--- config.mk ---
export PLATFORM = asap7
export DESIGN_NAME = sample_ring_writer_flat
export DESIGN_NICKNAME = d
export VERILOG_FILES = /design/src/rtl/sample_ring_writer_if.sv /design/src/rtl/sample_ring_writer.sv /design/src/flat_wrapper.sv
export SDC_FILE = /design/constraint.sdc
export NUM_CORES = 1
export LEC_CHECK = 0
export ABC_AREA = 1
export BUFFER_PORTS_ARGS = -buffer_cell BUFx2_ASAP7_75t_R
export CAP_MARGIN = 5
export CORE_ASPECT_RATIO = 1.4
export CORE_MARGIN = 1.2
export CORE_UTILIZATION = 55
export CORNER = TC
export DETAILED_ROUTE_END_ITERATION = 8
export PLACE_DENSITY = 0.77
export SLEW_MARGIN = 20
export SYNTH_ARGS = -nofsm -noshare
export SYNTH_HDL_FRONTEND = slang
export SYNTH_SLANG_ARGS = --single-unit
--- constraint.sdc ---
# times in ps, capacitances in fF
create_clock -name wb_clk -period 554 [get_ports wb_clk]
set_input_delay 83.1 -clock wb_clk [delete_from_list [all_inputs] [get_ports wb_clk]]
set_output_delay 83.1 -clock wb_clk [all_outputs]
set_load 10 [all_outputs]
--- src/rtl/sample_ring_writer_if.sv ---
// ============================================================================
//  Module   : sample_ring_writer_if
//  Purpose  : Wishbone-style write-master bus between ring writer and arbiter.
//  Revision : 1.0  initial release
// ============================================================================
`default_nettype none

interface sample_ring_writer_if #(
    parameter int WIDTH = 10
) ();
    logic             wb_cyc;
    logic             wb_we;
    logic [3:0]       wb_sel;
    logic [WIDTH-1:0] wb_adr;
    logic [31:0]      wb_dat;
    logic             wb_ack;

    modport master (
        output wb_cyc,
        output wb_we,
        output wb_sel,
        output wb_adr,
        output wb_dat,
        input  wb_ack
    );

    modport slave (
        input  wb_cyc,
        input  wb_we,
        input  wb_sel,
        input  wb_adr,
        input  wb_dat,
        output wb_ack
    );
endinterface

`default_nettype wire

--- src/rtl/sample_ring_writer.sv ---
// ============================================================================
//  Module   : sample_ring_writer
//  Purpose  : Buffers a non-stallable sample stream and writes it, one word
//             per bus transfer, into a circular RAM region.
//  Revision : 1.0  initial release
// ============================================================================
`default_nettype none

module sample_ring_writer #(
    parameter int WIDTH      = 10,
    parameter int BASE       = 0,
    parameter int LEN        = 256,
    parameter int FIFO_DEPTH = 4
) (
    input  wire logic                          wb_clk,
    input  wire logic                          wb_rst_n,
    input  wire logic                          en,
    input  wire logic                          ptr_clr,
    input  wire logic                          ovf_clr,
    input  wire logic                          s_stb,
    input  wire logic [31:0]                   s_data,
    sample_ring_writer_if.master               wb,
    output logic      [WIDTH-1:0]              wr_ptr,
    output logic                               wrap,
    output logic                               overflow,
    output logic      [$clog2(FIFO_DEPTH):0]   level
);

    localparam int                  c_FIFO_AW = $clog2(FIFO_DEPTH);
    localparam logic [WIDTH-1:0]    c_LAST    = WIDTH'(LEN - 1);
    localparam logic [WIDTH-1:0]    c_BASE    = WIDTH'(BASE);
    localparam logic [c_FIFO_AW:0]  c_FULL    = (c_FIFO_AW + 1)'(FIFO_DEPTH);

    generate
        if ((LEN < 1) || (BASE + LEN > 2**WIDTH) || (FIFO_DEPTH < 2) ||
            (FIFO_DEPTH != 2**c_FIFO_AW)) begin : g_param_check
            $error("sample_ring_writer: illegal BASE/LEN/FIFO_DEPTH for WIDTH");
        end
    endgenerate

    typedef enum logic [1:0] {
        ST_IDLE = 2'd0,
        ST_REQ  = 2'd1,
        ST_GAP  = 2'd2
    } state_t;

    state_t                 r_state;
    state_t                 w_state_nxt;

    logic [31:0]            r_mem [FIFO_DEPTH];
    logic [c_FIFO_AW-1:0]   r_wr_idx;
    logic [c_FIFO_AW-1:0]   r_rd_idx;
    logic [c_FIFO_AW:0]     r_level;

    logic                   r_cyc;
    logic [WIDTH-1:0]       r_adr;
    logic [31:0]            r_dat;
    logic [WIDTH-1:0]       r_wr_ptr;
    logic                   r_wrap;
    logic                   r_overflow;
    logic                   r_clr_pend;

    logic                   w_full;
    logic                   w_push;
    logic                   w_drop;
    logic                   w_pop;
    logic                   w_launch;
    logic                   w_done;
    logic [WIDTH-1:0]       w_ptr_nxt;
    logic                   w_wrap_nxt;
    logic                   w_pend_nxt;

    // Full is judged before any same-cycle pop, so a strobe into a full FIFO is lost.
    assign w_full = (r_level == c_FULL);
    assign w_push = s_stb & en & ~w_full;
    assign w_drop = s_stb & en & w_full;
    assign w_pop  = w_done;

    always_ff @(posedge wb_clk) begin
        if (w_push) begin
            r_mem[r_wr_idx] <= s_data;
        end
    end

    always_ff @(posedge wb_clk or negedge wb_rst_n) begin
        if (!wb_rst_n) begin
            r_wr_idx <= '0;
            r_rd_idx <= '0;
            r_level  <= '0;
        end else begin
            if (w_push) begin
                r_wr_idx <= r_wr_idx + 1'b1;
            end
            if (w_pop) begin
                r_rd_idx <= r_rd_idx + 1'b1;
            end
            case ({w_push, w_pop})
                2'b10:   r_level <= r_level + 1'b1;
                2'b01:   r_level <= r_level - 1'b1;
                default: r_level <= r_level;
            endcase
        end
    end

    always_ff @(posedge wb_clk or negedge wb_rst_n) begin
        if (!wb_rst_n) begin
            r_state <= ST_IDLE;
        end else begin
            r_state <= w_state_nxt;
        end
    end

    always_comb begin
        w_state_nxt = r_state;
        w_launch    = 1'b0;
        w_done      = 1'b0;
        w_ptr_nxt   = r_wr_ptr;
        w_wrap_nxt  = 1'b0;
        w_pend_nxt  = r_clr_pend;

        case (r_state)
            ST_IDLE: begin
                if (r_level != '0) begin
                    w_state_nxt = ST_REQ;
                    w_launch    = 1'b1;
                end
            end
            ST_REQ: begin
                if (wb.wb_ack) begin
                    w_state_nxt = ST_GAP;
                    w_done      = 1'b1;
                end
            end
            ST_GAP: begin
                w_state_nxt = ST_IDLE;
            end
            default: begin
                w_state_nxt = ST_IDLE;
            end
        endcase

        // A clear seen during a transfer replaces the increment when it completes.
        if (w_done) begin
            w_pend_nxt = 1'b0;
            if (ptr_clr || r_clr_pend) begin
                w_ptr_nxt = '0;
            end else if (r_wr_ptr == c_LAST) begin
                w_ptr_nxt  = '0;
                w_wrap_nxt = 1'b1;
            end else begin
                w_ptr_nxt = r_wr_ptr + 1'b1;
            end
        end else if (ptr_clr) begin
            if (r_state == ST_REQ) begin
                w_pend_nxt = 1'b1;
            end else begin
                w_ptr_nxt = '0;
            end
        end
    end

    always_ff @(posedge wb_clk or negedge wb_rst_n) begin
        if (!wb_rst_n) begin
            r_cyc      <= 1'b0;
            r_adr      <= '0;
            r_dat      <= '0;
            r_wr_ptr   <= '0;
            r_wrap     <= 1'b0;
            r_clr_pend <= 1'b0;
            r_overflow <= 1'b0;
        end else begin
            r_wr_ptr   <= w_ptr_nxt;
            r_wrap     <= w_wrap_nxt;
            r_clr_pend <= w_pend_nxt;

            if (w_launch) begin
                r_cyc <= 1'b1;
                r_adr <= c_BASE + w_ptr_nxt;
                r_dat <= r_mem[r_rd_idx];
            end else if (w_done) begin
                r_cyc <= 1'b0;
                r_adr <= '0;
                r_dat <= '0;
            end

            if (w_drop) begin
                r_overflow <= 1'b1;
            end else if (ovf_clr) begin
                r_overflow <= 1'b0;
            end
        end
    end

    assign wb.wb_cyc = r_cyc;
    assign wb.wb_we  = r_cyc;
    assign wb.wb_sel = {4{r_cyc}};
    assign wb.wb_adr = r_adr;
    assign wb.wb_dat = r_dat;

    assign wr_ptr   = r_wr_ptr;
    assign wrap     = r_wrap;
    assign overflow = r_overflow;
    assign level    = r_level;

endmodule

`default_nettype wire

--- src/flat_wrapper.sv ---
// flat-port wrapper written by rule: the top's interface ports become plain ports
module sample_ring_writer_flat 
#(
    parameter int WIDTH      = 10,
    parameter int BASE       = 0,
    parameter int LEN        = 256,
    parameter int FIFO_DEPTH = 4
)
  (wb_clk, wb_rst_n, en, ptr_clr, ovf_clr, s_stb, s_data, wr_ptr, wrap, overflow, level, wb_wb_cyc, wb_wb_we, wb_wb_sel, wb_wb_adr, wb_wb_dat, wb_wb_ack);
  sample_ring_writer_if #(.WIDTH(WIDTH)) wb_i ();
  input  wire logic wb_clk;
  input  wire logic wb_rst_n;
  input  wire logic en;
  input  wire logic ptr_clr;
  input  wire logic ovf_clr;
  input  wire logic s_stb;
  input  wire logic [31:0] s_data;
  output logic      [WIDTH-1:0] wr_ptr;
  output logic wrap;
  output logic overflow;
  output logic      [$clog2(FIFO_DEPTH):0] level;
  output wire logic [$bits(wb_i.wb_cyc)-1:0] wb_wb_cyc;
  output wire logic [$bits(wb_i.wb_we)-1:0] wb_wb_we;
  output wire logic [$bits(wb_i.wb_sel)-1:0] wb_wb_sel;
  output wire logic [$bits(wb_i.wb_adr)-1:0] wb_wb_adr;
  output wire logic [$bits(wb_i.wb_dat)-1:0] wb_wb_dat;
  input wire logic [$bits(wb_i.wb_ack)-1:0] wb_wb_ack;
  assign wb_wb_cyc = wb_i.wb_cyc;
  assign wb_wb_we = wb_i.wb_we;
  assign wb_wb_sel = wb_i.wb_sel;
  assign wb_wb_adr = wb_i.wb_adr;
  assign wb_wb_dat = wb_i.wb_dat;
  assign wb_i.wb_ack = wb_wb_ack;
  sample_ring_writer #(.WIDTH(WIDTH), .BASE(BASE), .LEN(LEN), .FIFO_DEPTH(FIFO_DEPTH)) u_core (.wb_clk(wb_clk), .wb_rst_n(wb_rst_n), .en(en), .ptr_clr(ptr_clr), .ovf_clr(ovf_clr), .s_stb(s_stb), .s_data(s_data), .wb(wb_i), .wr_ptr(wr_ptr), .wrap(wrap), .overflow(overflow), .level(level));
endmodule
--- asap7_excerpts/config.mk ---
# From asap7/config.mk (excerpt)
# A value set with ?= is a default, which the design's own settings replace.
export DONT_USE_CELLS          = *x1p*_ASAP7* *xp*_ASAP7*
export DONT_USE_CELLS          += SDF* ICG*
export PLACE_DENSITY ?= 0.60
export MIN_ROUTING_LAYER       ?= M2
export MIN_CLK_ROUTING_LAYER   ?= M4
export MAX_ROUTING_LAYER       ?= M7
--- asap7_excerpts/tech.lef ---
# From asap7/lef/asap7_tech_1x_201209.lef (excerpt)
LAYER M2
  TYPE ROUTING ;
  DIRECTION HORIZONTAL ;
  WIDTH 0.018 ;
  PITCH 0.045 0.036 ;
END M2
LAYER M3
  TYPE ROUTING ;
  DIRECTION VERTICAL ;
  PITCH 0.036 ;
  WIDTH 0.018 ;
END M3
LAYER M4
  TYPE ROUTING ;
  DIRECTION HORIZONTAL ;
  PITCH 0.048 ;
  WIDTH 0.024 ;
END M4
LAYER M5
  TYPE ROUTING ;
  DIRECTION VERTICAL ;
  PITCH 0.048 ;
  WIDTH 0.024 ;
END M5
LAYER M6
  TYPE ROUTING ;
  DIRECTION HORIZONTAL ;
  PITCH 0.064 ;
  WIDTH 0.032 ;
END M6
LAYER M7
  TYPE ROUTING ;
  DIRECTION VERTICAL ;
  PITCH 0.064 ;
  WIDTH 0.032 ;
  TYPE ROUTING ;
  DIRECTION VERTICAL ;
END M7
# From asap7/lef/asap7sc7p5t_28_R_1x_220121a.lef (excerpt)
SITE asap7sc7p5t
  CLASS CORE ;
  SIZE 0.054 BY 0.270 ;
END asap7sc7p5t
--- asap7_excerpts/setRC.tcl ---
# From asap7/setRC.tcl (excerpt)
# kohm/um and fF/um, for estimates until the routed wires are extracted.
set_layer_rc -layer M2 -resistance 4.62311E-02 -capacitance 1.84542E-01
set_layer_rc -layer M3 -resistance 3.63251E-02 -capacitance 1.53955E-01
set_layer_rc -layer M4 -resistance 2.03083E-02 -capacitance 1.89434E-01
set_layer_rc -layer M5 -resistance 1.93005E-02 -capacitance 1.71593E-01
set_layer_rc -layer M6 -resistance 1.18619E-02 -capacitance 1.76146E-01
set_layer_rc -layer M7 -resistance 1.25311E-02 -capacitance 1.47030E-01
set_wire_rc -signal -resistance 3.23151E-02 -capacitance 1.73323E-01
set_wire_rc -clock -resistance 5.13971E-02 -capacitance 1.44549E-01
--- asap7_excerpts/cells.lib ---
/* An excerpt, not the whole library; the values are those that the flow read. Cells: for some kinds
   of gate, the type with the most total area after synthesis of the first run. It also covers part
   of the worst setup path after synthesis of the first run. Delay tables are given for some arcs of
   that path. Where several tables fit an arc's edges, the slowest sets its delay; tables that set
   no delay on this path are left out. Further tables are examples, with their first few index
   points only. All files have the units and conditions of the first. Other cells, attributes and
   tables are omitted. */
/* asap7/lib/NLDM/asap7sc7p5t_AO_RVT_TT_nldm_211120.lib.gz */
library (asap7sc7p5t_AO_RVT_TT_nldm_211120) {
  delay_model : table_lookup;
  capacitive_load_unit (1,ff);
  leakage_power_unit : "1pW";
  time_unit : "1ps";
  voltage_unit : "1V";
  nom_temperature : 25;
  nom_voltage : 0.7;
  operating_conditions (PVT_0P7V_25C) {
    process : 1;
    temperature : 25;
    voltage : 0.7;
  }
  lu_table_template (delay_template_7x7_x1) {
    variable_1 : input_net_transition;
    variable_2 : total_output_net_capacitance;
  }
  cell (AO21x1_ASAP7_75t_R) {
    area : 0.08748;
    leakage_power () {
      value : 121.333;
    }
    pin (Y) {
      direction : output;
      function : "(A1 * A2) + (B)";
      timing () {
        related_pin : "B";
        timing_sense : positive_unate;
        timing_type : combinational;
        when : "(!A1 * A2)";
        cell_fall (delay_template_7x7_x1) {
          index_1 ("5, 10, 20, 40, 80, 160, 320");
          index_2 ("0.72, 1.44, 2.88, 5.76, 11.52, 23.04, 46.08");
          values ( \
            "20.81, 23.8612, 29.1279, 38.7999, 57.5879, 94.9455, 169.559", \
            "22.0584, 25.1099, 30.3734, 40.0511, 58.8442, 96.2096, 170.819", \
            "24.6174, 27.6486, 32.9208, 42.6057, 61.4042, 98.7667, 173.379", \
            "28.9417, 32.0751, 37.433, 47.1668, 65.987, 103.329, 177.942", \
            "35.149, 38.4277, 43.9538, 53.8348, 72.8262, 110.203, 184.794", \
            "44.1108, 47.6239, 53.3742, 63.4855, 82.4563, 120.003, 194.66", \
            "57.3373, 61.3034, 67.5283, 77.9373, 96.9572, 134.506, 209.271" \
          );
        }
      }
    }
    pin (A1) {
      direction : input;
      capacitance : 0.556025;
    }
    pin (A2) {
      direction : input;
      capacitance : 0.57002;
    }
    pin (B) {
      direction : input;
      capacitance : 0.570737;
    }
  }
}
/* asap7/lib/NLDM/asap7sc7p5t_INVBUF_RVT_TT_nldm_220122.lib.gz */
library (asap7sc7p5t_INVBUF_RVT_TT_nldm_211120) {
  cell (BUFx12f_ASAP7_75t_R) {
    area : 0.26244;
    leakage_power () {
      value : 818.545;
    }
    pin (Y) {
      direction : output;
      function : "A";
    }
    pin (A) {
      direction : input;
      capacitance : 2.34288;
    }
  }
}
/* asap7/lib/NLDM/asap7sc7p5t_OA_RVT_TT_nldm_211120.lib.gz */
library (asap7sc7p5t_OA_RVT_TT_nldm_211120) {
  power_lut_template (power_template_7x7_x1) {
    variable_1 : input_transition_time;
    variable_2 : total_output_net_capacitance;
  }
  cell (OAI21x1_ASAP7_75t_R) {
    area : 0.11664;
    leakage_power () {
      value : 140.085;
    }
    pin (Y) {
      direction : output;
      function : "(!A1 * !A2) + (!B)";
      internal_power () {
        related_pin : "B";
        when : "(!A1 * A2)";
        rise_power (power_template_7x7_x1) {
          index_1 ("5, 10");
          index_2 ("0.72, 1.44");
          values ( \
            "0.340016, 0.343668", \
            "0.330112, 0.336726" \
          );
        }
      }
    }
    pin (A1) {
      direction : input;
      capacitance : 1.1124;
    }
    pin (A2) {
      direction : input;
      capacitance : 0.952497;
    }
    pin (B) {
      direction : input;
      capacitance : 1.25069;
    }
  }
}
/* asap7/lib/NLDM/asap7sc7p5t_SEQ_RVT_TT_nldm_220123.lib */
library (asap7sc7p5t_SEQ_RVT_TT_nldm_220123) {
  power_lut_template (passive_power_template_7x1) {
    variable_1 : input_transition_time;
  }
  cell (DFFHQNx1_ASAP7_75t_R) {
    area : 0.2916;
    leakage_power () {
      value : 229.737;
    }
    pin (QN) {
      direction : output;
      function : "IQN";
    }
    pin (CLK) {
      direction : input;
      capacitance : 0.474736;
      internal_power () {
        when : "(!D * !QN)";
        fall_power (passive_power_template_7x1) {
          index_1 ("5, 10");
          values ( \
            "0.573837, 0.570405" \
          );
        }
      }
    }
    pin (D) {
      direction : input;
      capacitance : 0.558822;
    }
    ff (IQN,IQNN) {
      clocked_on : "CLK";
      next_state : "!D";
    }
  }
}
/* asap7/lib/NLDM/asap7sc7p5t_SIMPLE_RVT_TT_nldm_211120.lib.gz */
library (asap7sc7p5t_SIMPLE_RVT_TT_nldm_211120) {
  lu_table_template (delay_template_7x7_x1) {
    variable_1 : input_net_transition;
    variable_2 : total_output_net_capacitance;
  }
  cell (AND3x1_ASAP7_75t_R) {
    area : 0.08748;
    pin (Y) {
      direction : output;
      function : "(A * B * C)";
      timing () {
        related_pin : "A";
        timing_sense : positive_unate;
        timing_type : combinational;
        cell_rise (delay_template_7x7_x1) {
          index_1 ("5, 10, 20, 40, 80, 160, 320");
          index_2 ("0.72, 1.44, 2.88, 5.76, 11.52, 23.04, 46.08");
          values ( \
            "21.9032, 25.6856, 32.1542, 43.9193, 66.7778, 112.209, 202.934", \
            "23.199, 27.0287, 33.423, 45.264, 68.1175, 113.545, 204.27", \
            "26.0651, 29.7847, 36.242, 48.0587, 70.9473, 116.391, 207.117", \
            "30.938, 34.7693, 41.3084, 53.1461, 75.9972, 121.454, 212.187", \
            "37.527, 41.366, 47.9587, 60.032, 83.1851, 128.678, 219.423", \
            "46.8281, 50.8046, 57.4809, 69.4922, 92.6312, 138.593, 229.408", \
            "59.5596, 63.9331, 70.9588, 83.0421, 106.127, 151.84, 243.007" \
          );
        }
      }
    }
    pin (A) {
      direction : input;
      capacitance : 0.589755;
    }
    pin (B) {
      direction : input;
      capacitance : 0.553015;
    }
    pin (C) {
      direction : input;
      capacitance : 0.55229;
    }
  }
  cell (NAND2x1_ASAP7_75t_R) {
    area : 0.08748;
    leakage_power () {
      value : 91.2355;
    }
    pin (Y) {
      direction : output;
      function : "(!A) + (!B)";
    }
    pin (A) {
      direction : input;
      capacitance : 0.990183;
    }
    pin (B) {
      direction : input;
      capacitance : 0.990331;
    }
  }
}
Yosys cells after proc, flatten, opt, wreduce, memory -nomap -nowiden
Memories as Yosys holds them, arrays and structs flattened.
Index checks and enable logic that the tools add are counted.
{"block": "word_totals", "register_bits": 65, "mem_bits_rw": 128, "wordCells": 67, "mem_count": 1}
{"block": "op_classes", "addsub": 5, "eq_ne": 7, "n_mux": 29, "bitwise_logic": 4, "reduce_logical": 10}
{"memory": "u_core.r_mem", "words": 4, "width": 32, "read_ports": 1, "rd_ports_with_merged_regs": 0, "write_ports": 1, "line_no": "sample_ring_writer.sv:50", "source": "logic [31:0] r_mem [FIFO_DEPTH];"}
{"cell": "$mux W10", "n": 7}
{"cell": "$mux W32", "n": 2}
{"cell": "$mux W1", "n": 16}
{"cell": "$add A10 B1 Y10 const B", "n": 1}
{"cell": "$eq A10 B8 Y1 const B", "n": 1}
{"cell": "$reduce_bool A2 Y1", "n": 5}
{"cell": "$pmux W3 S2", "n": 1}
{"cell": "$add A2 B1 Y2 const B", "n": 2}
{"cell": "$eq A2 B1 Y1 const B", "n": 2}
{"cell": "$mux W2", "n": 2}
{"cell": "$pmux W2 S2", "n": 1}
{"cell": "$reduce_and A2 Y1", "n": 2}
{"cell": "$add A3 B1 Y3 const B", "n": 1}
{"cell": "$and A1 B1 Y1", "n": 3}
{"cell": "$eq A3 B3 Y1 const B", "n": 1}
{"cell": "$reduce_bool A3 Y1", "n": 1}
{"cell": "$sub A3 B1 Y3 const B", "n": 1}
{"cell": "$eq A2 B2 Y1 const B", "n": 1}
{"cell": "$logic_not A2 Y1", "n": 1}
{"cell": "$ne A2 B1 Y1 const B", "n": 1}
{"cell": "$ne A2 B2 Y1 const B", "n": 1}
{"cell": "$logic_or A1 B1 Y1", "n": 1}
{"cell": "$not A1 Y1", "n": 1}

Longest topological paths before layout
Gate-level depths: netlist of the first run.
{"block": "logic_depth", "ltp_word": 5, "mapped_depth": 8}

Worst setup path before layout of the first run
Ideal clock, no wire load.
{"block": "synth_timing", "path_type": "register to register", "startpoint": "register u_core.r_level[1] (netlist: u_core.level[1])", "endpoint": "register u_core.r_dat[19] (netlist: u_core.wb.wb_dat[19])", "arrival_time_ps": 248.0, "setup_slack_ps": 279.1, "path_stages_with_launch": 8, "synth_period_minus_slack_ps": 274.9, "path_cell_list": "DFFASRHQNx1 NAND3x1 AND3x1 INVx2 BUFx3 BUFx3 AO21x1 OAI21x1"}
{"block": "synth_between", "elab_chain_cells": 4}
{"element": "from (decl)", "line_no": "sample_ring_writer.sv:53", "source": "logic [c_FIFO_AW:0] r_level;"}
{"element": "from (signal assigned)", "line_no": "sample_ring_writer.sv:98", "source": "2'b10: r_level <= r_level + 1'b1;"}
{"element": "from (signal assigned)", "line_no": "sample_ring_writer.sv:99", "source": "2'b01: r_level <= r_level - 1'b1;"}
{"element": "from (signal assigned)", "line_no": "sample_ring_writer.sv:100", "source": "default: r_level <= r_level;"}
{"element": "$reduce_bool A3 Y1 (*)", "line_no": "sample_ring_writer.sv:123", "source": "if (r_level != '0) begin"}
{"element": "$mux W1 (*)", "line_no": "sample_ring_writer.sv:123"}
{"element": "$mux W1 (*)", "line_no": "sample_ring_writer.sv:121", "source": "case (r_state)"}
{"element": "$mux W32 / $reduce_bool A2 Y1 (equally long branches)"}
{"element": "to (signal assigned)", "line_no": "sample_ring_writer.sv:179", "source": "r_dat <= r_mem[r_rd_idx];"}
{"element": "to (decl)", "line_no": "sample_ring_writer.sv:57", "source": "logic [31:0] r_dat;"}
Every way passes the cells marked *; elsewhere a longest branch is shown, timed or not.
A chain may end at the register's enable or synchronous reset.

Worst setup path in the final report of the first run
{"block": "layout_timing", "startpoint": "register u_core.r_level[1] (netlist: u_core.level[1])", "endpoint": "register u_core.r_dat[20] (netlist: u_core.wb.wb_dat[20])"}
Same word-level chain as after synthesis.

Cells and area after synthesis of the first run, for the excerpt's cell types
{"lib_cell": "DFFHQNx1", "n": 128, "area_um2": 37.325}
{"lib_cell": "OAI21x1", "n": 173, "area_um2": 20.179}
{"lib_cell": "AO21x1", "n": 169, "area_um2": 14.784}
{"lib_cell": "NAND2x1", "n": 147, "area_um2": 12.860}
{"lib_cell": "BUFx12f", "n": 14, "area_um2": 3.674}
{"lib_cell": "AND3x1", "n": 6, "area_um2": 0.525}
{"lib_cell": "other types (23)", "n": 262, "area_um2": 40.387}
{"lib_cell": "total", "n": 899, "area_um2": 129.733}

Cell delays on the worst setup path before layout of the first run
Ideal clock, no wire load.
{"block": "synth_launch", "path_type": "register to register", "launch_clk_at_ps": 0.0}
{"lib_cell": "DFFASRHQNx1", "pins": "CLK->QN", "edges": "rise->fall", "input_transition_ps": 0.0, "output_load_fF": 4.99, "arc_delay_ps": 75.3, "out_arrival_ps": 75.3}
{"lib_cell": "NAND3x1", "pins": "B->Y", "edges": "fall->rise", "input_transition_ps": 51.5, "output_load_fF": 1.70, "arc_delay_ps": 31.7, "out_arrival_ps": 107.0}
{"lib_cell": "AND3x1", "pins": "A->Y", "edges": "rise->rise", "input_transition_ps": 32.9, "output_load_fF": 2.32, "arc_delay_ps": 37.0, "out_arrival_ps": 144.0}
{"lib_cell": "INVx2", "pins": "A->Y", "edges": "rise->fall", "input_transition_ps": 27.0, "output_load_fF": 2.15, "arc_delay_ps": 12.5, "out_arrival_ps": 156.5}
{"lib_cell": "BUFx3", "pins": "A->Y", "edges": "fall->fall", "input_transition_ps": 13.4, "output_load_fF": 5.83, "arc_delay_ps": 25.7, "out_arrival_ps": 182.2}
{"lib_cell": "BUFx3", "pins": "A->Y", "edges": "fall->fall", "input_transition_ps": 17.6, "output_load_fF": 8.47, "arc_delay_ps": 30.2, "out_arrival_ps": 212.4}
{"lib_cell": "AO21x1", "pins": "B->Y", "edges": "fall->fall", "input_transition_ps": 23.4, "output_load_fF": 1.25, "arc_delay_ps": 27.6, "out_arrival_ps": 240.0}
{"lib_cell": "OAI21x1", "pins": "B->Y", "edges": "fall->rise", "input_transition_ps": 13.4, "output_load_fF": 0.56, "arc_delay_ps": 8.0, "out_arrival_ps": 248.0}
{"block": "synth_capture", "arrival_time_ps": 248.0, "required_ps": 527.1, "setup_slack_ps": 279.1}

==> impl_metrics.prom, run 1 <==
# TYPE chip_impl_metric gauge
chip_impl_metric{name="area.growth.synth_to_final",unit="%"} 11.2
chip_impl_metric{name="cts_buffers",unit=""} 17
chip_impl_info{name="critical_path.endpoint_type",value="register"} 1
chip_impl_metric{name="syn-mean-instance-area",unit="um2"} 0.144
chip_impl_metric{name="clk_latency",unit="ps"} 87
chip_impl_info{name="clock_tree_from_tritoncts",value="built"} 1
chip_impl_metric{name="worst_path_maximum_fanout",unit=""} 26
chip_impl_metric{name="postCtsSetupBuffers",unit=""} 0
chip_impl_metric{name="critical_path_arrival",unit="ps"} 457
chip_impl_metric{name="num_antenna_cells",unit=""} 0
chip_impl_metric{name="groute.usage.overall",unit="%"} 8.87
chip_impl_metric{name="synth_top_cell_area_share",unit="%"} 28.8
chip_impl_metric{name="initialDrtViolationCount",unit=""} 144
chip_impl_metric{name="timing_worst_slew_pin_value",unit="ps"} 199
chip_impl_metric{name="core",unit="um2"} 230
chip_impl_metric{name="initial_utilization",unit="%"} 56.4
chip_impl_metric{name="warnings_synthesis",unit=""} 1
chip_impl_info{name="globalRoute.busiestLayer",value="M2"} 1
chip_impl_metric{name="m2_usage",unit="%"} 19.9
chip_impl_info{name="hp-class",value="in -> async"} 1
chip_impl_metric{name="hpwl",unit="um"} 1490
chip_impl_metric{name="grt.overflow.total",unit=""} 0
chip_impl_metric{name="grt.m4_usage",unit="%"} 2.41
chip_impl_metric{name="period_minus_slack",unit="ps"} 381
chip_impl_metric{name="first_global_vias",unit=""} 7652
chip_impl_metric{name="max_freq",unit="MHz"} 2620
chip_impl_metric{name="worst_slew_margin_rel",unit="%"} 37.9
chip_impl_metric{name="total_negative_slack_for_setup_checks",unit="ps"} 0
chip_impl_metric{name="syn_inst",unit=""} 899
chip_impl_metric{name="rows",unit=""} 66
chip_impl_info{name="timing.rr.end",value="u_core.wb.wb_dat[20]"} 1
chip_impl_metric{name="wirelength_m2",unit="um"} 839
chip_impl_metric{name="remaining_drc_errors",unit=""} 0
chip_impl_metric{name="die_y",unit="um"} 20.6
chip_impl_info{name="ys_top_cells_by_area",value="DFFHQNx1, DFFASRHQNx1, OAI21x1, AO21x1, NAND2x1"} 1
chip_impl_metric{name="place_congestion",unit=""} 0.532
chip_impl_metric{name="finalWirelength",unit="um"} 2230
chip_impl_metric{name="detailroute.wirelength.m4",unit="um"} 176
chip_impl_metric{name="slew_violations",unit=""} 0
chip_impl_metric{name="m3_wirelength",unit="um"} 1130
chip_impl_metric{name="drive_above_1_share",unit="%"} 16.8
chip_impl_metric{name="cts_sinks",unit=""} 193
chip_impl_info{name="clockRootBuffer",value="BUFx4"} 1
chip_impl_metric{name="post_cts.resized_instances",unit=""} 0
chip_impl_info{name="final_common_cell",value="OAI21x1"} 1
chip_impl_metric{name="number_of_different_library_cells_in_the_post_synthesis_netlist",unit=""} 29
chip_impl_metric{name="max-vdd-ir-drop",unit="mV"} 4.15
chip_impl_metric{name="viasPerCell",unit=""} 6.80
chip_impl_metric{name="grt_start_max_net_pins",unit=""} 66
chip_impl_info{name="layout.cells.most_common_list",value="OAI21x1, AO21x1, NAND2x1, DFFHQNx1, BUFx2"} 1
chip_impl_metric{name="drt_first_pass_iters",unit=""} 4
chip_impl_metric{name="avgRoutedWirePerCell",unit="um"} 1.90
chip_impl_metric{name="top_level_ports",unit=""} 102
chip_impl_metric{name="global_route.usage.m3",unit="%"} 18.1
chip_impl_metric{name="reg2regPathDepth",unit=""} 6
chip_impl_metric{name="ys_ff_latch",unit=""} 193
chip_impl_info{name="timing.setup.critical_path_class",value="reg -> reg"} 1
chip_impl_metric{name="width_of_the_die",unit="um"} 15.4
chip_impl_metric{name="final_nets",unit=""} 1072
chip_impl_metric{name="cts-root-to-sink-buffers",unit=""} 2
chip_impl_info{name="reg2reg_from",value="u_core.level[1]"} 1
chip_impl_metric{name="final_antenna_net_count",unit=""} 0
chip_impl_metric{name="grt_first_pass_wirelength",unit="um"} 3660
chip_impl_metric{name="final.period_utilization",unit="%"} 68.8
chip_impl_metric{name="synth.yosys.seq_area_share",unit="%"} 47.8
chip_impl_info{name="run_status",value="finished clean"} 1
chip_impl_metric{name="maxCapViolations",unit=""} 0
chip_impl_info{name="grt_setup_unrepaired",value="no"} 1
chip_impl_metric{name="timing.clock.skew",unit="ps"} 6.16
chip_impl_metric{name="power_leakage",unit="uW"} 0.111
chip_impl_metric{name="report.final.hold_viol_count",unit=""} 0
chip_impl_metric{name="port-buffer-count",unit=""} 101
chip_impl_metric{name="ctsHtreeMaxLevel",unit=""} 4
chip_impl_metric{name="holdBufCountCts",unit=""} 0
chip_impl_metric{name="routed-via-count",unit=""} 8013
chip_impl_metric{name="fin_util",unit="%"} 62.7
chip_impl_metric{name="dieArea",unit="um2"} 316
chip_impl_metric{name="clk_transition_reported_paths",unit="ps"} 20
chip_impl_info{name="timing.critical_path.from_type",value="register"} 1
chip_impl_metric{name="synthesis.area",unit="um2"} 130
chip_impl_metric{name="number_of_fillers_in_the_final_layout",unit=""} 1287
chip_impl_info{name="synth_top_cell_by_area",value="DFFHQNx1"} 1
chip_impl_metric{name="crit_required",unit="ps"} 630
chip_impl_metric{name="setup.reg_to_reg.worst_slack",unit="ps"} 173
chip_impl_metric{name="powerDensity",unit="mW/mm2"} 15000
chip_impl_metric{name="setup_violations",unit=""} 0
==> synth_stat cells <==
cell type,count
BUFx6f,4
TIEHIx1,1
NOR2x1,20
DFFHQNx1,128
BUFx3,7
NOR2x2,3
AND2x2,6
AND4x1,1
OA211x2,1
AOI22x1,1
OAI21x1,173
BUFx12f,14
AOI21x1,5
NAND2x1,147
BUFx4f,10
AO21x1,169
OR4x1,6
AND2x4,2
AO32x1,1
INVx1,73
INVx2,4
XOR2x2,9
DFFASRHQNx1,65
AND3x1,6
NAND3x1,2
OA21x2,2
BUFx2,26
OR3x1,9
NAND2x2,4
==> cell type report <==
class                      instances  area, um2  share of cell area (%)
clock buffer                      24       5.45                    3.78
clock inverter                     8       1.47                    1.02
inverter                          77       3.44                    2.39
multi-input combinational        567       56.4                    39.1
sequential                       193       62.0                    43.0
tap                              132       3.85                    2.67
tie                               65       2.84                    1.97
timing repair buffer             112       8.82                    6.12
==> critical path, stage by stage (launching register included) <==
cell	delay, ps
DFFASRHQNx1	82
NAND3x1	33
AND3x1	68
INVx2	73
NAND2x1	35
BUFx3	49
OAI21x1	17
==> worst max-delay path by stage <==
stage	start	to	slack, ps
after CTS	u_core.level[1]	u_core.wb.wb_dat[9]	176
after global routing	u_core.level[1]	u_core.wb.wb_dat[22]	154
after detailed placement	u_core.level[1]	u_core.wb.wb_dat[9]	175
after global placement	u_core.level[1]	u_core.wb.wb_dat[9]	178
final	u_core.level[1]	u_core.wb.wb_dat[20]	173
after floorplan	u_core.level[1]	u_core.wb.wb_dat[19]	279
==> power breakdown <==
part           total (uW)  internal [uW]  switching, uW  leakage (uW)
Combinational         913            357            556        0.0613
Clock                 377            217            160       0.00935
Sequential            880            730            150        0.0399
Total                2170           1300            866         0.111
==> logic make-up after synthesis <==
kind of cell | share of synthesized area (%)
other | 0.0337
flip-flops | 47.8
AO/OA/AOI/OAI | 27.8
XOR/XNOR | 1.11
AND/OR/NAND/NOR | 14.5
buffers and inverters | 8.75
==> per-stage QoR <==
step                total power, uW  setup WS, ps  cell area, um2  cells  hold WS [ps]
detailed placement             1800           175             137   1144          51.1
floorplan                      1710           279             133    963          49.3
finish                         2170           173             144   1178          11.4
CTS                            2170           176             144   1176          9.77
global placement               1790           178             137   1144          50.5
global route                   2240           154             144   1178          8.87
==> flip-flops by register name, indices dropped and copies added, names as in the netlist, 2 cells and up <==
| name | cells |
|---|---|
| u_core.r_mem | 128 |
| u_core.wb.wb_dat | 32 |
| u_core.wb.wb_adr | 10 |
| u_core.wr_ptr | 10 |
| u_core.level | 3 |
| u_core.r_rd_idx | 2 |
| u_core.r_state | 2 |
| u_core.r_wr_idx | 2 |
==> layer usage <==
metal	share of wire, %	up-vias
M1	-	3159
M2	38	4434
M3	51	347
M4	7.9	73
M5	3.8	0
M6	0	0
M7	0	-
(Power assumes the default switching activity.)
==> run 2, diff against run 1 <==
- ABC_AREA: 1 -> 0
- clock period: 554 -> 390 ps (I/O delays scaled with it)
==> run 2 against run 1 <==
Sequential share of layout area down 0.45 points. Final cell count up 8.7%. Clock skew up 0.65 ps. Count of clock-buffer cells in the layout up 2.
==> impl_metrics.prom, run 2 <==
# TYPE chip_impl_metric gauge
chip_impl_metric{name="warnings_synthesis",unit=""} 1
chip_impl_metric{name="worst_path_maximum_fanout",unit=""} 38
chip_impl_metric{name="grt.overflow.total",unit=""} 0
chip_impl_info{name="largest-register",value="u_core.r_mem"} 1
chip_impl_info{name="hp-class",value="in -> async"} 1
chip_impl_metric{name="cts-root-to-sink-buffers",unit=""} 2
chip_impl_metric{name="initial_utilization",unit="%"} 56.4
chip_impl_metric{name="ys_ff_latch",unit=""} 193
chip_impl_metric{name="m3_wirelength",unit="um"} 1130
chip_impl_metric{name="detailroute.wirelength.m4",unit="um"} 186
chip_impl_metric{name="viasPerCell",unit=""} 6.61
chip_impl_metric{name="ctsHtreeMaxLevel",unit=""} 4
chip_impl_info{name="crit_slowest_cell",value="DFFASRHQNx1"} 1
chip_impl_metric{name="grt_first_pass_wirelength",unit="um"} 3740
chip_impl_info{name="critPathTopFamily",value="simple AND/OR/NAND/NOR gates"} 1
chip_impl_metric{name="report.power.total",unit="uW"} 3280
chip_impl_metric{name="place_congestion",unit=""} 0.566
chip_impl_metric{name="maxCapViolations",unit=""} 0
chip_impl_metric{name="postCtsSetupBuffers",unit=""} 0
chip_impl_metric{name="fin_cells",unit=""} 1281
chip_impl_metric{name="critical_path_arrival",unit="ps"} 399
chip_impl_metric{name="cts_sinks",unit=""} 193
chip_impl_metric{name="number_of_fillers_in_the_final_layout",unit=""} 1214
chip_impl_metric{name="report.final.hold_viol_count",unit=""} 0
chip_impl_metric{name="initialDrtViolationCount",unit=""} 209
chip_impl_info{name="timing.setup.critical_path_class",value="reg -> reg"} 1
chip_impl_metric{name="number_of_different_library_cells_in_the_post_synthesis_netlist",unit=""} 33
chip_impl_metric{name="cts_buffers",unit=""} 17
chip_impl_metric{name="routed-via-count",unit=""} 8466
chip_impl_metric{name="final_nets",unit=""} 1175
chip_impl_metric{name="dieArea",unit="um2"} 318
chip_impl_metric{name="postLayoutSetupSlackWorst",unit="ps"} 68.5
chip_impl_info{name="critical_path.cell_chain",value="NAND2x2 > OA211x2 > AND3x4 > BUFx3 > NOR2x1 > AO21x1"} 1
chip_impl_metric{name="drive_above_1_share",unit="%"} 28.7
chip_impl_metric{name="fin_util",unit="%"} 63.1
chip_impl_metric{name="core",unit="um2"} 231
chip_impl_metric{name="area.growth.synth_to_final",unit="%"} 11.8
chip_impl_metric{name="hpwl",unit="um"} 1520
chip_impl_metric{name="largest_register_ffs",unit=""} 128
chip_impl_metric{name="slew_violations",unit=""} 0
chip_impl_metric{name="yosys.area_share.xor_xnor",unit="%"} 0.862
chip_impl_metric{name="max-vdd-ir-drop",unit="mV"} 6.07
chip_impl_metric{name="width_of_the_die",unit="um"} 15.4
chip_impl_metric{name="worst_slew_margin_rel",unit="%"} 18.1
chip_impl_metric{name="period_minus_slack",unit="ps"} 322
chip_impl_metric{name="remaining_drc_errors",unit=""} 0
chip_impl_metric{name="timing.critical_path.buf_inv",unit=""} 1
chip_impl_info{name="layout.cells.most_common_list",value="NOR2x1, AO21x1, BUFx2, INVx1, DFFHQNx1"} 1
chip_impl_metric{name="max_freq",unit="MHz"} 3110
chip_impl_metric{name="first_global_vias",unit=""} 7939
chip_impl_info{name="synth_comb_area_leader",value="compound AO/OA/AOI/OAI gates"} 1
chip_impl_metric{name="critical_path.max_stage_delay",unit="ps"} 79
chip_impl_metric{name="timing_worst_slew_pin_value",unit="ps"} 262
chip_impl_metric{name="drt_first_pass_iters",unit=""} 4
chip_impl_metric{name="post-place-ws",unit="ps"} 74.0
chip_impl_metric{name="clk_latency",unit="ps"} 86
chip_impl_metric{name="synthesis.area",unit="um2"} 130
chip_impl_info{name="run_status",value="finished clean"} 1
chip_impl_metric{name="synth_top_cell_area_share",unit="%"} 28.6
chip_impl_metric{name="port-buffer-count",unit=""} 101
chip_impl_info{name="ys_top_cells_by_area",value="DFFHQNx1, DFFASRHQNx1, NOR2x1, AO21x1, AO21x2"} 1
chip_impl_metric{name="post-place-cells",unit=""} 1215
chip_impl_info{name="clock_tree_from_tritoncts",value="built"} 1
chip_impl_info{name="clockRootBuffer",value="BUFx4"} 1
chip_impl_metric{name="final.period_utilization",unit="%"} 82.4
chip_impl_metric{name="synth_compound_area_share",unit="%"} 21.9
chip_impl_metric{name="power_leakage",unit="uW"} 0.108
chip_impl_metric{name="worst-path-stages",unit=""} 6
chip_impl_info{name="ys.flop_type",value="DFFHQNx1"} 1
chip_impl_info{name="timing.rr.end",value="u_core.r_mem[3][14]"} 1
chip_impl_metric{name="num_antenna_cells",unit=""} 0
chip_impl_metric{name="yosys.area_share.adder",unit="%"} 0
chip_impl_info{name="critPathLaunch",value="u_core.level[0]"} 1
chip_impl_metric{name="top_level_ports",unit=""} 102
chip_impl_info{name="most_common_cell_in_the_synthesized_netlist",value="NOR2x1"} 1
chip_impl_info{name="top_cells_by_count_synth",value="NOR2x1, AO21x1, INVx1, DFFHQNx1, AO21x2"} 1
chip_impl_info{name="timing.critical_path.from_type",value="register"} 1
chip_impl_metric{name="setup_violations",unit=""} 0
chip_impl_metric{name="avgRoutedWirePerCell",unit="um"} 1.77
chip_impl_metric{name="clk_transition_reported_paths",unit="ps"} 17
chip_impl_metric{name="reg2regPathDepth",unit=""} 6
chip_impl_metric{name="grt_start_max_net_pins",unit=""} 131
chip_impl_metric{name="setup.reg_to_reg.worst_slack",unit="ps"} 68
chip_impl_metric{name="final_antenna_net_count",unit=""} 0
chip_impl_info{name="cp-endpoint",value="u_core.r_mem[3][14]"} 1
chip_impl_metric{name="groute.usage.overall",unit="%"} 8.82
chip_impl_metric{name="wirelength_m2",unit="um"} 883
chip_impl_info{name="critical_path.endpoint_type",value="register"} 1
chip_impl_metric{name="syn-mean-instance-area",unit="um2"} 0.134
chip_impl_metric{name="synth.yosys.seq_area_share",unit="%"} 47.6
chip_impl_metric{name="powerDensity",unit="mW/mm2"} 22500
chip_impl_info{name="reg2reg_from",value="u_core.level[0]"} 1
chip_impl_metric{name="crit_required",unit="ps"} 468
chip_impl_info{name="synth_top_cell_by_area",value="DFFHQNx1"} 1
chip_impl_info{name="final_common_cell",value="NOR2x1"} 1
chip_impl_metric{name="finalWirelength",unit="um"} 2270
chip_impl_metric{name="die_y",unit="um"} 20.6
chip_impl_metric{name="total_negative_slack_for_setup_checks",unit="ps"} 0
chip_impl_metric{name="timing.clock.skew",unit="ps"} 6.81
chip_impl_metric{name="fraction_of_synthesis_flops_using_an_asynchronous_set_or_reset_pin",unit="%"} 33.7
chip_impl_info{name="grt_setup_unrepaired",value="no"} 1
chip_impl_metric{name="post_cts.resized_instances",unit=""} 0
chip_impl_metric{name="syn_inst",unit=""} 972
chip_impl_metric{name="rows",unit=""} 66
chip_impl_metric{name="post_synth_and_or_nand_nor_area_fraction",unit="%"} 19.2
## run 2: worst min path at each step
stage	from	endpoint	slack (ps)	cells after the start
final	wb_rst_n	u_core.wb.wb_adr[1]	2	1
after global routing	wb_rst_n	u_core.wr_ptr[1]	2	1
after CTS	wb_rst_n	u_core.wb.wb_adr[1]	2	1
after detailed placement	u_core.overflow	u_core.overflow	57	1
after global placement	u_core.overflow	u_core.overflow	56	1
after floorplan	wb_rst_n	u_core.level[0]	37	0
## run 2: final cells by class
class / instances / area (um2) / area share, %
tie cells: 65 / 2.84 / 1.95
flip-flops and latches: 193 / 62.0 / 42.5
clock inverters: 6 / 0.539 / 0.370
clock buffers: 26 / 4.74 / 3.25
multi-input cells: 579 / 54.7 / 37.5
inverters: 131 / 5.77 / 3.96
well taps: 132 / 3.85 / 2.64
repair buffers: 149 / 11.4 / 7.79
## run 2: metrics by stage
| stage | cell area, um2 | hold slack, ps |
|---|---|---|
| 4_1_cts | 146 | 2.16 |
| 2_1_floorplan | 133 | 37.3 |
| 6_report | 146 | 1.88 |
| 5_1_grt | 146 | 1.87 |
| 3_5_place_dp | 138 | 57.4 |
| 3_3_place_gp | 138 | 56.5 |
## run 2: cells by family after synthesis
logic type | after synthesis
flops | 193
buf+inv | 199
simple gates | 280
compound gates | 292
xor+xnor | 7
other cells | 1
## run 2: where the power goes
part           switching (uW)  internal [uW]  total (uW)
logic                     846            731        1580
registers                 195           1040        1240
clock network             209            253         463
## run 2: timing repair
action                                  4_1_cts  5_1_grt
hold buffers                                 34        0
endpoints found under the hold margin       113        0
endpoints found under the setup margin        0        0
## run 2: per-layer routing
layer / vias to the layer above / part of all wire, % / track usage, %
M5: 0 / 3.3 / 2.72
M7: - / 0 / 0
M2: 4537 / 39 / 20.2
M3: 446 / 50 / 17.8
M4: 69 / 8.2 / 2.25
M1: 3414 / - / -
M6: 0 / 0 / 0
==> run 3, diff against run 2 <==
- CORE_UTILIZATION: 55 -> 54
- PLACE_DENSITY: 0.77 -> 0.79
- clock period: 390 -> 270 ps (I/O delays scaled with it)
==> run 3 against run 2 <==
The run now ends with negative setup slack unresolved. Die area is 1.6% higher. Critical path depth increased by 1. Sequential power rose by 43%. Global-route usage rose by 0.17 points. First-iteration DRC count is 6.2% lower. Via count grew 5.0%. Count of clock-buffer cells in the layout fell by 5. Clock power grew 57%. Register-to-register slack got worse by 74 ps. Critical endpoint is now u_core.r_mem[0][18]. Largest power group unchanged.
==> impl_metrics.prom, run 3 (same netlist as run 2, synthesis figures left out) <==
# TYPE chip_impl_metric gauge
chip_impl_metric{name="final_nets",unit=""} 1255
chip_impl_info{name="largest-register",value="u_core.r_mem"} 1
chip_impl_info{name="final_common_cell",value="BUFx2"} 1
chip_impl_metric{name="area.growth.synth_to_final",unit="%"} 20.0
chip_impl_metric{name="maxCapViolations",unit=""} 0
chip_impl_metric{name="initial_utilization",unit="%"} 55.1
chip_impl_metric{name="intPower",unit="uW"} 3060
chip_impl_metric{name="width_of_the_die",unit="um"} 15.5
chip_impl_metric{name="grt.overflow.total",unit=""} 0
chip_impl_metric{name="slew_violations",unit=""} 0
chip_impl_metric{name="number_of_fillers_in_the_final_layout",unit=""} 1197
chip_impl_info{name="grt_setup_unrepaired",value="yes"} 1
chip_impl_metric{name="multi_input_comb_area",unit="um2"} 55.0
chip_impl_metric{name="routed-via-count",unit=""} 8892
chip_impl_metric{name="finalWirelength",unit="um"} 2370
chip_impl_metric{name="worst_path_maximum_fanout",unit=""} 22
chip_impl_metric{name="final_antenna_net_count",unit=""} 0
chip_impl_metric{name="cts_sinks",unit=""} 193
chip_impl_metric{name="worst_slew_margin_rel",unit="%"} 67.8
chip_impl_metric{name="port-buffer-count",unit=""} 101
chip_impl_metric{name="clk_transition_reported_paths",unit="ps"} 19
chip_impl_metric{name="num_antenna_cells",unit=""} 0
chip_impl_metric{name="hpwl",unit="um"} 1590
chip_impl_metric{name="ctsHtreeMaxLevel",unit=""} 4
chip_impl_metric{name="period_minus_slack",unit="ps"} 276
chip_impl_info{name="critical_path.endpoint_type",value="register"} 1
chip_impl_metric{name="max_freq",unit="MHz"} 3630
chip_impl_metric{name="clock_power_share",unit="%"} 14.7
chip_impl_metric{name="setup_violations",unit=""} 23
chip_impl_metric{name="register_area",unit="um2"} 62.0
chip_impl_metric{name="net-switching-power",unit="uW"} 1890
chip_impl_metric{name="final.period_utilization",unit="%"} 102
chip_impl_metric{name="initialDrtViolationCount",unit=""} 196
chip_impl_metric{name="power_frac_seq",unit="%"} 35.8
chip_impl_metric{name="timing_worst_slew_pin_value",unit="ps"} 103
chip_impl_metric{name="drt_first_pass_iters",unit=""} 4
chip_impl_metric{name="rows",unit=""} 67
chip_impl_metric{name="whs",unit="ps"} 5.34
chip_impl_metric{name="place_congestion",unit=""} 0.560
chip_impl_info{name="timing.critical_path.from_type",value="register"} 1
chip_impl_metric{name="top_level_ports",unit=""} 102
chip_impl_metric{name="report.final.hold_viol_count",unit=""} 0
chip_impl_metric{name="power_leakage",unit="uW"} 0.123
chip_impl_metric{name="max-vdd-ir-drop",unit="mV"} 8.66
chip_impl_info{name="clockRootBuffer",value="BUFx4"} 1
chip_impl_metric{name="powerDensity",unit="mW/mm2"} 31600
chip_impl_metric{name="clk_latency",unit="ps"} 88
chip_impl_metric{name="die_y",unit="um"} 20.8
chip_impl_metric{name="remaining_drc_errors",unit=""} 0
chip_impl_info{name="run_status",value="finished with violations"} 1
chip_impl_metric{name="sw_share",unit="%"} 38.2
chip_impl_metric{name="viasPerCell",unit=""} 6.52
chip_impl_metric{name="setup.reg_to_reg.worst_slack",unit="ps"} -6
chip_impl_info{name="violated_checks",value="negative setup slack"} 1
chip_impl_metric{name="share_comb_of_total_power",unit="%"} 49.5
chip_impl_metric{name="crit_required",unit="ps"} 349
chip_impl_metric{name="postLayoutSetupSlackWorst",unit="ps"} -5.83
chip_impl_metric{name="avgRoutedWirePerCell",unit="um"} 1.74
chip_impl_info{name="timing.setup.critical_path_class",value="reg -> reg"} 1
chip_impl_metric{name="largest_register_ffs",unit=""} 128
chip_impl_metric{name="cts-root-to-sink-buffers",unit=""} 2
chip_impl_info{name="clock_tree_from_tritoncts",value="built"} 1
chip_impl_metric{name="drive_above_1_share",unit="%"} 33.9
chip_impl_info{name="hp-class",value="in -> reg"} 1
chip_impl_metric{name="timing.clock.skew",unit="ps"} 6.22
chip_impl_info{name="layout.cells.most_common_list",value="BUFx2, NOR2x1, AO21x1, INVx1, DFFHQNx1"} 1
chip_impl_metric{name="grt_first_pass_wirelength",unit="um"} 3880
chip_impl_metric{name="grt_start_max_net_pins",unit=""} 56
chip_impl_metric{name="first_global_vias",unit=""} 8333
chip_impl_metric{name="core",unit="um2"} 236
chip_impl_metric{name="critical_path_arrival",unit="ps"} 355
chip_impl_metric{name="cts_buffers",unit=""} 17
chip_impl_metric{name="report.power.total",unit="uW"} 4950
chip_impl_metric{name="dieArea",unit="um2"} 323
chip_impl_metric{name="groute.usage.overall",unit="%"} 9.00
chip_impl_metric{name="post-place-ws",unit="ps"} 3.07
-- run 3: cell types whose count changed in the layout (fill, tap and decap cells not counted), moves of 2 or more --
| cell | previous run | this run |
|---|---|---|
| BUFx2 | 139 | 168 |
| BUFx3 | 10 | 37 |
| BUFx6f | 3 | 17 |
| BUFx12f | 0 | 5 |
| CKINVDCx6p67 | 0 | 4 |
| AND3x1 | 42 | 39 |
| AND3x4 | 1 | 3 |
| BUFx4f | 2 | 0 |
| CKINVDCx5p33 | 0 | 2 |
| INVx3 | 3 | 1 |
| INVx4 | 0 | 2 |
| NOR2x1 | 168 | 166 |
| NOR2x2 | 0 | 2 |
-- run 3: cell type report --
| type | instances | area share (%) |
|---|---|---|
| Multi-Input combinational cell | 579 | 35.2 |
| Clock inverter | 11 | 1.62 |
| Timing Repair Buffer | 229 | 12.7 |
| Inverter | 131 | 3.70 |
| Tap cell | 134 | 2.50 |
| Tie cell | 65 | 1.82 |
| Clock buffer | 21 | 2.89 |
| Sequential cell | 193 | 39.6 |
-- run 3: timing repair --
item,in CTS,in global routing
hold endpoints to repair,141,4
cloned,2,1
gates resized for setup,12,29
endpoints found under the setup margin,10,131
setup buffers,6,7
hold buffers,72,1
pin swaps,0,5
-- run 3: metrics by stage --
stage          instance area (um2)  util (%)  TNS, ps  cells
2_1_floorplan                  133         -        0   1036
3_3_place_gp                   141      59.7        0   1242
3_5_place_dp                   141      59.7        0   1242
4_1_cts                        154      65.3        0   1354
5_1_grt                        156      66.2     -429   1363
6_report                       156      66.2    -83.8   1363
-- run 3: final timing paths --
path	startpoint	endpoint	cells past startpoint
setup / recovery	u_core.level[0]	u_core.r_mem[0][18]	7
hold / removal	wb_wb_ack	u_core.r_state[0]	4
setup reg to reg	u_core.level[0]	u_core.r_mem[0][18]	7
hold reg to reg	u_core.wb.wb_adr[8]	u_core.wb.wb_adr[8]	1
max in group asynchronous	wb_rst_n	u_core.wb.wb_dat[14]	5
min in group asynchronous	wb_rst_n	u_core.overflow	5
-- run 3: routing by layer --
| layer | vias up | routed length, um | GRT usage [%] |
|---|---|---|---|
| M6 | 0 | 0 | 0 |
| M2 | 4812 | 866 | 19.9 |
| M3 | 444 | 1220 | 19.2 |
| M4 | 62 | 221 | 2.15 |
| M7 | - | 0 | 0 |
| M1 | 3574 | - | - |
| M5 | 0 | 65 | 2.45 |
-- run 3: power by group through the flow --
stage,logic (uW),registers (uW),clock network [uW]
after floorplan,2080,1790,0
after global placement,2330,1800,0
after detailed placement,2350,1800,0
after CTS,2410,1770,732
after global routing,2560,1800,756
final,2450,1770,726
-- run 3: worst max-delay path, stage by stage (launching register included) --
cell	delay, ps
DFFASRHQNx1	68
BUFx3	29
NAND2x2	11
OA211x2	39
AND3x2	40
BUFx6f	29
NOR2x1	16
AO21x2	27
